## config.mk

```make
export PLATFORM = asap7
export DESIGN_NAME = sprite_line_scheduler_flat
export DESIGN_NICKNAME = d
export VERILOG_FILES = /design/src/rtl/sprite_scan_pkg.sv /design/src/rtl/sprite_line_scheduler_if.sv /design/src/rtl/sprite_visibility_check.sv /design/src/rtl/sprite_line_scheduler.sv /design/src/flat_wrapper.sv
export SDC_FILE = /design/constraint.sdc
export NUM_CORES = 1
export LEC_CHECK = 0
export BUFFER_PORTS_ARGS = -buffer_cell BUFx2_ASAP7_75t_R
export CORE_UTILIZATION = 38
export CORNER = BC
export DETAILED_ROUTE_END_ITERATION = 10
export PLACE_DENSITY = 0.75
export SLEW_MARGIN = 20
export SYNTH_ARGS = -nofsm -noshare
export SYNTH_HDL_FRONTEND = slang
export SYNTH_HIERARCHICAL = 1
export SYNTH_MINIMUM_KEEP_SIZE = 0
export SYNTH_SLANG_ARGS = --single-unit
```

## constraint.sdc

```tcl
# times in ps, capacitances in fF
create_clock -name clk -period 570 [get_ports clk]
set_clock_uncertainty 10 [all_clocks]
set_input_delay 114 -clock clk [delete_from_list [all_inputs] [get_ports clk]]
set_output_delay 114 -clock clk [all_outputs]
set_load 0.5 [all_outputs]
```

## src/rtl/sprite_scan_pkg.sv

```systemverilog
`default_nettype none
// ============================================================================
// Module      : sprite_scan_pkg
// Description : Shared definitions for the sprite line scheduler: FSM state
//               encoding, sprite attribute word field offsets, the number of
//               RAM words per sprite and the slot record layout.
// Revision    : 1.0 - initial release
// ============================================================================
package sprite_scan_pkg;

    typedef enum logic [1:0] {
        ST_IDLE  = 2'd0,
        ST_SCAN  = 2'd1,
        ST_DRAIN = 2'd2,
        ST_DONE  = 2'd3
    } scan_state_t;

    // ctrl word (even address) fields
    localparam int SPR_CTRL_ENABLE_BIT = 0;
    localparam int SPR_DEPTH_LSB       = 16;
    localparam int SPR_DEPTH_MSB       = 19;

    // pos word (odd address) fields
    localparam int SPR_X_LSB           = 0;
    localparam int SPR_X_MSB           = 15;
    localparam int SPR_Y_LSB           = 16;
    localparam int SPR_Y_MSB           = 31;

    localparam int WORDS_PER_SPRITE    = 2;

    // Per-slot attributes that do not depend on SPRITE_HEIGHT
    typedef struct packed {
        logic [6:0]  id;
        logic [15:0] x;
        logic [3:0]  depth;
    } slot_rec_t;

endpackage
`default_nettype wire

```

## src/rtl/sprite_line_scheduler_if.sv

```systemverilog
`default_nettype none
// ============================================================================
// Module      : sprite_line_scheduler_if
// Description : Bus bundle between the scheduler, the sprite attribute RAM
//               read port and the renderer's per-line slot buffer.
//               master : scheduler side (drives RAM address, slot writes)
//               slave  : RAM / slot buffer side (drives RAM read data)
// Signals     : spr_clk, spr_addr[7:0], spr_data[127:0],
//               slot_we, slot_addr, slot_id[6:0], slot_x[15:0],
//               slot_row, slot_depth[3:0]
// Revision    : 1.0 - initial release
// ============================================================================
interface sprite_line_scheduler_if #(
    parameter int MAX_PER_LINE  = 8,
    parameter int SPRITE_HEIGHT = 16
);
    localparam int SLOT_W = $clog2(MAX_PER_LINE);
    localparam int ROW_W  = $clog2(SPRITE_HEIGHT);

    logic              spr_clk;
    logic [7:0]        spr_addr;
    logic [127:0]      spr_data;

    logic              slot_we;
    logic [SLOT_W-1:0] slot_addr;
    logic [6:0]        slot_id;
    logic [15:0]       slot_x;
    logic [ROW_W-1:0]  slot_row;
    logic [3:0]        slot_depth;

    modport master (
        output spr_clk, spr_addr,
        input  spr_data,
        output slot_we, slot_addr, slot_id, slot_x, slot_row, slot_depth
    );

    modport slave (
        input  spr_clk, spr_addr,
        output spr_data,
        input  slot_we, slot_addr, slot_id, slot_x, slot_row, slot_depth
    );

endinterface
`default_nettype wire

```

## src/rtl/sprite_visibility_check.sv

```systemverilog
`default_nettype none
// ============================================================================
// Module      : sprite_visibility_check
// Description : Combinational test of whether a sprite covers the target
//               line. diff = (target - y) mod 2^16; visible when enabled and
//               diff < SPRITE_HEIGHT. Negative y wraps to a large diff for
//               lines above the sprite, so sprites clip at the screen top.
// Ports       : i_target[15:0]  target line (zero-extended)
//               i_y[15:0]       sprite y
//               i_enable        sprite enable bit
//               o_visible       sprite covers target line
//               o_row           row of sprite on target line
// Revision    : 1.0 - initial release
// ============================================================================
module sprite_visibility_check #(
    parameter int SPRITE_HEIGHT = 16,
    localparam int ROW_W = $clog2(SPRITE_HEIGHT)
) (
    input  wire logic [15:0]      i_target,
    input  wire logic [15:0]      i_y,
    input  wire logic             i_enable,
    output logic                  o_visible,
    output logic [ROW_W-1:0]      o_row
);
    logic [15:0] w_diff;

    assign w_diff    = i_target - i_y;
    assign o_visible = i_enable && (w_diff < 16'(SPRITE_HEIGHT));
    assign o_row     = w_diff[ROW_W-1:0];

endmodule
`default_nettype wire

```

## src/rtl/sprite_line_scheduler.sv

```systemverilog
`default_nettype none
// ============================================================================
// Module      : sprite_line_scheduler
// Description : Once per scanline, reads every sprite's ctrl/pos word pair
//               from the sprite attribute RAM and writes the sprites visible
//               on the next line into the renderer's slot buffer.
//               Optional macro SPRITE_SCAN_EARLY_EXIT_EN: stop reading sprites
//               after the first visible sprite that finds the slots full.
// Ports       : clk, reset (async, active-low)
//               h_pos, v_pos      display counters
//               sprites_enable    global sprite enable
//               bus (master)      sprite RAM read port + slot buffer writes
//               slot_count        valid slots in the current list
//               scan_busy         scan in progress
//               scan_done         one-cycle pulse at scan end
//               overflow          more sprites visible than slots
// Revision    : 1.0 - initial release
// ============================================================================
module sprite_line_scheduler
    import sprite_scan_pkg::*;
#(
    parameter int HCOUNT_WIDTH  = 10,
    parameter int VCOUNT_WIDTH  = 10,
    parameter int NUM_SPRITES   = 128,
    parameter int SPRITE_HEIGHT = 16,
    parameter int MAX_PER_LINE  = 8,
    parameter int SCAN_START_H  = 0,
    parameter int V_TOTAL       = 525
) (
    input  wire logic                          clk,
    input  wire logic                          reset,
    input  wire logic [HCOUNT_WIDTH-1:0]       h_pos,
    input  wire logic [VCOUNT_WIDTH-1:0]       v_pos,
    input  wire logic                          sprites_enable,
    sprite_line_scheduler_if.master            bus,
    output logic [$clog2(MAX_PER_LINE):0]      slot_count,
    output logic                               scan_busy,
    output logic                               scan_done,
    output logic                               overflow
);
    localparam int       c_SLOT_W = $clog2(MAX_PER_LINE);
    localparam int       c_ROW_W  = $clog2(SPRITE_HEIGHT);
    localparam int       c_CNT_W  = c_SLOT_W + 1;
    localparam bit [8:0] c_LAST   = 9'(WORDS_PER_SPRITE * NUM_SPRITES);

    scan_state_t         r_state;
    logic [8:0]          r_issue_cnt;   // next RAM address to issue
    logic                r_issue_vld;   // r_spr_addr carries a live request
    logic [7:0]          r_spr_addr;
    logic                r_data_vld;    // spr_data holds a live word this cycle
    logic [7:0]          r_data_addr;   // address that produced spr_data
    logic                r_ctrl_en;
    logic [3:0]          r_ctrl_depth;
    logic [15:0]         r_target;
    logic                r_drain;
    logic                r_slot_we;
    logic [c_SLOT_W-1:0] r_slot_addr;
    slot_rec_t           r_slot;
    logic [c_ROW_W-1:0]  r_slot_row;
    logic [c_CNT_W-1:0]  r_slot_count;
    logic                r_scan_busy;
    logic                r_scan_done;
    logic                r_overflow;

    logic                w_start;
    logic [15:0]         w_target;
    logic                w_visible;
    logic [c_ROW_W-1:0]  w_row;
    logic                w_hit;
    logic                w_full;
    logic                w_unused_data;

    assign w_start  = (h_pos == HCOUNT_WIDTH'(SCAN_START_H)) && sprites_enable;
    assign w_target = (v_pos == VCOUNT_WIDTH'(V_TOTAL - 1)) ? 16'd0
                                                            : 16'(v_pos) + 16'd1;

    sprite_visibility_check #(
        .SPRITE_HEIGHT (SPRITE_HEIGHT)
    ) u_vis (
        .i_target  (r_target),
        .i_y       (bus.spr_data[SPR_Y_MSB:SPR_Y_LSB]),
        .i_enable  (r_ctrl_en),
        .o_visible (w_visible),
        .o_row     (w_row)
    );

    // A pos word is on spr_data whenever the live data came from an odd address
    assign w_hit  = r_data_vld && r_data_addr[0] && w_visible;
    assign w_full = (r_slot_count == c_CNT_W'(MAX_PER_LINE));

    assign w_unused_data = ^bus.spr_data[127:32];

    always_ff @(posedge clk or negedge reset) begin
        if (!reset) begin
            r_state      <= ST_IDLE;
            r_issue_cnt  <= '0;
            r_issue_vld  <= 1'b0;
            r_spr_addr   <= '0;
            r_data_vld   <= 1'b0;
            r_data_addr  <= '0;
            r_ctrl_en    <= 1'b0;
            r_ctrl_depth <= '0;
            r_target     <= '0;
            r_drain      <= 1'b0;
            r_slot_we    <= 1'b0;
            r_slot_addr  <= '0;
            r_slot       <= '0;
            r_slot_row   <= '0;
            r_slot_count <= '0;
            r_scan_busy  <= 1'b0;
            r_scan_done  <= 1'b0;
            r_overflow   <= 1'b0;
        end else begin
            r_slot_we   <= 1'b0;
            r_scan_done <= 1'b0;
            r_issue_vld <= 1'b0;
            r_data_vld  <= r_issue_vld;
            r_data_addr <= r_spr_addr;

            if (r_data_vld && !r_data_addr[0]) begin
                r_ctrl_en    <= bus.spr_data[SPR_CTRL_ENABLE_BIT];
                r_ctrl_depth <= bus.spr_data[SPR_DEPTH_MSB:SPR_DEPTH_LSB];
            end

            // Count trails the write strobe by one cycle; the next sprite's
            // pos word is two cycles behind, so it always sees the new count.
            if (r_slot_we) begin
                r_slot_count <= r_slot_count + c_CNT_W'(1);
            end

            if (w_hit) begin
                if (!w_full) begin
                    r_slot_we    <= 1'b1;
                    r_slot_addr  <= r_slot_count[c_SLOT_W-1:0];
                    r_slot.id    <= r_data_addr[7:1];
                    r_slot.x     <= bus.spr_data[SPR_X_MSB:SPR_X_LSB];
                    r_slot.depth <= r_ctrl_depth;
                    r_slot_row   <= w_row;
                end else begin
                    r_overflow   <= 1'b1;
                end
            end

            if (w_start) begin
                // Start from any state: a start while busy abandons the old
                // line, and the cleared valids keep in-flight data from
                // reaching the slot buffer.
                r_state      <= ST_SCAN;
                r_issue_cnt  <= '0;
                r_data_vld   <= 1'b0;
                r_slot_we    <= 1'b0;
                r_slot_count <= '0;
                r_overflow   <= 1'b0;
                r_scan_busy  <= 1'b1;
                r_drain      <= 1'b0;
                r_target     <= w_target;
            end else begin
                case (r_state)
                    ST_IDLE: begin
                        r_scan_busy <= 1'b0;
                    end
                    ST_SCAN: begin
`ifdef SPRITE_SCAN_EARLY_EXIT_EN
                        if (w_hit && w_full) begin
                            r_state <= ST_DRAIN;
                            r_drain <= 1'b0;
                        end else
`endif
                        if (r_issue_cnt == c_LAST) begin
                            r_state <= ST_DRAIN;
                            r_drain <= 1'b0;
                        end else begin
                            r_spr_addr  <= r_issue_cnt[7:0];
                            r_issue_vld <= 1'b1;
                            r_issue_cnt <= r_issue_cnt + 9'd1;
                        end
                    end
                    ST_DRAIN: begin
                        if (r_drain) begin
                            r_state     <= ST_DONE;
                            r_scan_busy <= 1'b0;
                            r_scan_done <= 1'b1;
                        end else begin
                            r_drain <= 1'b1;
                        end
                    end
                    ST_DONE: begin
                        r_state <= ST_IDLE;
                    end
                    default: begin
                        r_state <= ST_IDLE;
                    end
                endcase
            end
        end
    end

    assign bus.spr_clk    = clk;
    assign bus.spr_addr   = r_spr_addr;
    assign bus.slot_we    = r_slot_we;
    assign bus.slot_addr  = r_slot_addr;
    assign bus.slot_id    = r_slot.id;
    assign bus.slot_x     = r_slot.x;
    assign bus.slot_row   = r_slot_row;
    assign bus.slot_depth = r_slot.depth;
    assign slot_count     = r_slot_count;
    assign scan_busy      = r_scan_busy;
    assign scan_done      = r_scan_done;
    assign overflow       = r_overflow;

endmodule
`default_nettype wire

```

## src/flat_wrapper.sv

```systemverilog
// flat-port wrapper written by rule: the top's interface ports become plain ports
module sprite_line_scheduler_flat import sprite_scan_pkg::*;
#(
    parameter int HCOUNT_WIDTH  = 10,
    parameter int VCOUNT_WIDTH  = 10,
    parameter int NUM_SPRITES   = 128,
    parameter int SPRITE_HEIGHT = 16,
    parameter int MAX_PER_LINE  = 8,
    parameter int SCAN_START_H  = 0,
    parameter int V_TOTAL       = 525
)
  (clk, reset, h_pos, v_pos, sprites_enable, slot_count, scan_busy, scan_done, overflow, bus_spr_clk, bus_spr_addr, bus_spr_data, bus_slot_we, bus_slot_addr, bus_slot_id, bus_slot_x, bus_slot_row, bus_slot_depth);
  sprite_line_scheduler_if #(.MAX_PER_LINE(MAX_PER_LINE), .SPRITE_HEIGHT(SPRITE_HEIGHT)) bus_i ();
  input  wire logic clk;
  input  wire logic reset;
  input  wire logic [HCOUNT_WIDTH-1:0] h_pos;
  input  wire logic [VCOUNT_WIDTH-1:0] v_pos;
  input  wire logic sprites_enable;
  output logic [$clog2(MAX_PER_LINE):0] slot_count;
  output logic scan_busy;
  output logic scan_done;
  output logic overflow;
  output wire logic [$bits(bus_i.spr_clk)-1:0] bus_spr_clk;
  output wire logic [$bits(bus_i.spr_addr)-1:0] bus_spr_addr;
  input wire logic [$bits(bus_i.spr_data)-1:0] bus_spr_data;
  output wire logic [$bits(bus_i.slot_we)-1:0] bus_slot_we;
  output wire logic [$bits(bus_i.slot_addr)-1:0] bus_slot_addr;
  output wire logic [$bits(bus_i.slot_id)-1:0] bus_slot_id;
  output wire logic [$bits(bus_i.slot_x)-1:0] bus_slot_x;
  output wire logic [$bits(bus_i.slot_row)-1:0] bus_slot_row;
  output wire logic [$bits(bus_i.slot_depth)-1:0] bus_slot_depth;
  assign bus_spr_clk = bus_i.spr_clk;
  assign bus_spr_addr = bus_i.spr_addr;
  assign bus_i.spr_data = bus_spr_data;
  assign bus_slot_we = bus_i.slot_we;
  assign bus_slot_addr = bus_i.slot_addr;
  assign bus_slot_id = bus_i.slot_id;
  assign bus_slot_x = bus_i.slot_x;
  assign bus_slot_row = bus_i.slot_row;
  assign bus_slot_depth = bus_i.slot_depth;
  sprite_line_scheduler #(.HCOUNT_WIDTH(HCOUNT_WIDTH), .VCOUNT_WIDTH(VCOUNT_WIDTH), .NUM_SPRITES(NUM_SPRITES), .SPRITE_HEIGHT(SPRITE_HEIGHT), .MAX_PER_LINE(MAX_PER_LINE), .SCAN_START_H(SCAN_START_H), .V_TOTAL(V_TOTAL)) u_core (.clk(clk), .reset(reset), .h_pos(h_pos), .v_pos(v_pos), .sprites_enable(sprites_enable), .bus(bus_i), .slot_count(slot_count), .scan_busy(scan_busy), .scan_done(scan_done), .overflow(overflow));
endmodule
```

# Yosys cells after proc, flatten, opt, wreduce, memory -nomap -nowiden
# Cells that the tools add are included.
totals:
  reg_bits: 93
  out_inout_bits: 51
  wordCells: 88
classes:
  addsub: 4
  order_cmp: 1
  eq_ne: 9
  mux: 29
  n_bitwise: 3
  n_reduce_logical: 22
op_table:
  columns: ["op", "count"]
  rows:
  - ["two-way mux 9 bit", 3]
  - ["two-way mux 1 bit", 17]
  - ["< comparator 16 x 5 -> 1 bit (second input constant)", 1]
  - ["two-way mux 16 bit", 1]
  - ["subtractor 16 bit", 1]
  - ["adder 10 x 1 -> 11 bit (second input constant)", 1]
  - ["equality test 10 bit (second input constant)", 1]
  - ["logical NOT 10 bit", 1]
  - ["AND reduction 2 bit", 5]
  - ["adder 9 x 1 -> 9 bit (second input constant)", 1]
  - ["equality test 9 bit (second input constant)", 1]
  - ["two-way mux 4 bit", 2]
  - ["nonzero test 2 bit", 4]
  - ["two-way mux 2 bit", 3]
  - ["inequality test 3 x 1 -> 1 bit (second input constant)", 2]
  - ["one-hot mux 2 bit (3 select lines)", 1]
  - ["AND reduction 3 bit", 2]
  - ["nonzero test 3 bit", 2]
  - ["logical AND 1 bit", 5]
  - ["adder 4 x 1 -> 4 bit (second input constant)", 1]
  - ["equality test 2 bit (second input constant)", 2]
  - ["equality test 4 bit (second input constant)", 1]
  - ["one-hot mux 1 bit (2 select lines)", 2]
  - ["nonzero test 4 bit", 1]
  - ["other kinds (5)", 7]

# Depth between registers and ports, before layout
depth:
  ltp_word: 6
  ltp_mapped: 18
  mapped_depth_nobuf: 16

# By module
# The synthesis kept the hierarchy.
modules_own_cells:
  columns: ["mod", "instances", "cells_per_inst", "area_each_um2", "seq_area_each_um2"]
  rows:
  - ["sprite_line_scheduler", 1, 395, 60.172, 33.359]
  - ["sprite_visibility_check", 1, 134, 14.609, 0.000]

==> qor.yml <==
final_util_pct: 46.8
stdcell_count: 837
core-area_um2: 193
crit_slowest_cell: "BUFx4"
worstSetupPathDepth: 3
synth_top_area_share_pct: 44.6
ys_async_sr_fraction_pct: 100
p_leak_nw: 49.7
drc_errors: 0
synth_largest_area_cell: "DFFASRHQNx1"
cp.required_ps: 446
diodes: 0
ys_ff_latch: 88
peakVddDrop_uv: 1690
place_hpwl_um: 1040
cp-startpoint: "clk"
numCtsBuffers: 9
synth_ff_type: "DFFASRHQNx1"
path_buf_inv: 3
status: "finished, final reports clean"
crit_type: "clk2out"
dr.pass1.iters: 4
slew_violations: 0
grt_start_max_net_pins: 61
end_kind: "output port"
wl_m3_um: 644
cts_root_buffer: "BUFx4"
regToRegEndpoint: "u_core/bus.slot_x[2]"
critPathMaxFanout: 11
power.density_mw_per_mm2: 6670
grt_overflow: 0
crit_end: "bus_spr_clk"
synthTopCellsByArea: "DFFASRHQNx1 45%, OA21x2 6.8%, INVx1 5.4%"
drtIter0Drc: 126
io_pins: 202
start_util_pct: 38.8
cp-start-kind: "clock port"
timing.hold.ws_ps: 23.4
fp.dieArea_um2: 257
finalPower_mw: 0.602
layout.cells.most_common: "BUFx2"
cts_setup_buffers: 0
mostFrequentLayoutCells: "105 x BUFx2, 92 x INVx1, 88 x DFFASRHQNx1, 88 x TIEHIx1, 50 x OA21x2"
grt_pass1_wl_um: 2240
tritoncts: "built"
ant_nets: 0
seq_area_frac_synth_pct: 44.6
finalSetupTns_ps: 0
setup_viol: 0
routed-via-count: 5066
drv_cap: 0
viasPerCell: 6.05
die_height_um: 16.0
hold_violations: 0
clk_latency_ps: 49
yosysUniqueCellTypes: 42
layout-drive-gt1-share_pct: 37.8
r2r_setup_slack_ps: 152
critPathMaxStageDelay_ps: 27
gp_congestion: 0.539
wl_m4_um: 115
cts_resized: 0
wl_m2_um: 562
r2r_cells: 17
layout-area-overhead-vs-synth_pct: 20.6
tightest_slew_ps: 215
r2r-start: "u_core/r_target[0]"
die_w_um: 16.0
clockBufferDepth: 2
relSlewSlack_pct: 32.7
rows: 51
cts_max_level: 3
cp_top_family: "buffers and inverters"
routedWlPerCell_um: 1.65
arrival_ps: 351
clk_pin_slew_ps: 19
synthCells: 529
yosysWarnings: 34
syn_avg_cell_area_um2: 0.141
grt_pass1_vias: 4613
grt_usage_pct: 6.66
min_path_cells: 1
min_path_type: "reg2reg"
numPlacedInstances: 823
final_nets: 884
cts_hold_buf: 0
port_buffers: 105
cp_common_cell: "BUFx4"
rsz0062_at_grt: "false"
drt_wl_total_um: 1380
netlist_area_um2: 74.8
crit_chain: "BUFx4 > BUFx4 > BUFx2"
==> cells in the mapped netlist (all sizes together), types with 12 or more instances <==
| master | count |
|---|---|
| AND2 | 28 |
| AND3 | 12 |
| AO21 | 20 |
| AOI21 | 17 |
| BUF | 20 |
| DFFASRHQN | 88 |
| INV | 96 |
| NAND2 | 32 |
| NOR2 | 13 |
| OA21 | 50 |
| OR3 | 38 |
| XNOR2 | 19 |
| XOR2 | 17 |
==> logic make-up after synthesis <==
| kind of cell | Yosys count | synth area share (%) |
|---|---|---|
| flops | 88 | 44.6 |
| compound gates | 118 | 18.0 |
| buf+inv | 116 | 7.80 |
| other cells | 2 | 0.117 |
| fa+ha+maj | 11 | 2.03 |
| xor+xnor | 36 | 7.84 |
| simple gates | 158 | 19.6 |
==> worst min path at each step <==
stage	slack (ps)	from	end
2_1_floorplan	24	u_core/bus.spr_addr[1]	u_core/r_data_addr[1]
3_3_place_gp	25	u_core/r_data_addr[6]	u_core/bus.slot_id[5]
3_5_place_dp	25	u_core/bus.spr_addr[4]	u_core/r_data_addr[4]
4_1_cts	25	u_core/bus.spr_addr[6]	u_core/r_data_addr[6]
5_1_grt	24	u_core/r_data_addr[4]	u_core/bus.slot_id[3]
6_report	23	u_core/r_data_addr[4]	u_core/bus.slot_id[3]
==> flip-flops by register name (all words and copies together), names as in the netlist, 4 cells and up <==
name	cells
u_core/bus.slot_depth	4
u_core/bus.slot_id	7
u_core/bus.slot_row	4
u_core/bus.slot_x	16
u_core/bus.spr_addr	8
u_core/r_ctrl_depth	4
u_core/r_data_addr	8
u_core/r_issue_cnt	9
u_core/r_target	11
u_core/slot_count	4
==> per-stage QoR <==
stage	setup WS, ps	instance area (um^2)
2_1_floorplan	114	79.3
3_3_place_gp	82.1	88.7
3_5_place_dp	82.6	88.7
4_1_cts	94.1	90.2
5_1_grt	90.5	90.2
6_report	95.4	90.2
==> final cells by class <==
type                    count  area (um^2)
fillers                  1028          102
multi-input cells         323         35.5
flip-flops and latches     88         33.4
repair buffers            108         7.93
tie cells                 105         4.59
inverters                  96         4.29
well taps                 102         2.97
clock buffers              11         1.22
clock inverters             4        0.335
==> power breakdown <==
part | total, mW | switching (mW) | internal (mW)
Clock | 0.138 | 0.0817 | 0.0562
Combinational | 0.193 | 0.0937 | 0.0993
Sequential | 0.271 | 0.0325 | 0.238
==> per-layer routing <==
metal / share of wire [%] / vias up / global-route usage (%)
M7: 0 / - / 0
M6: 0 / 0 / 0
M5: 4.1 / 0 / 2.84
M4: 8.3 / 50 / 1.86
M3: 47 / 248 / 12.1
M2: 41 / 2749 / 16.0
M1: - / 2019 / -
Power figures use the tool's default switching activity.
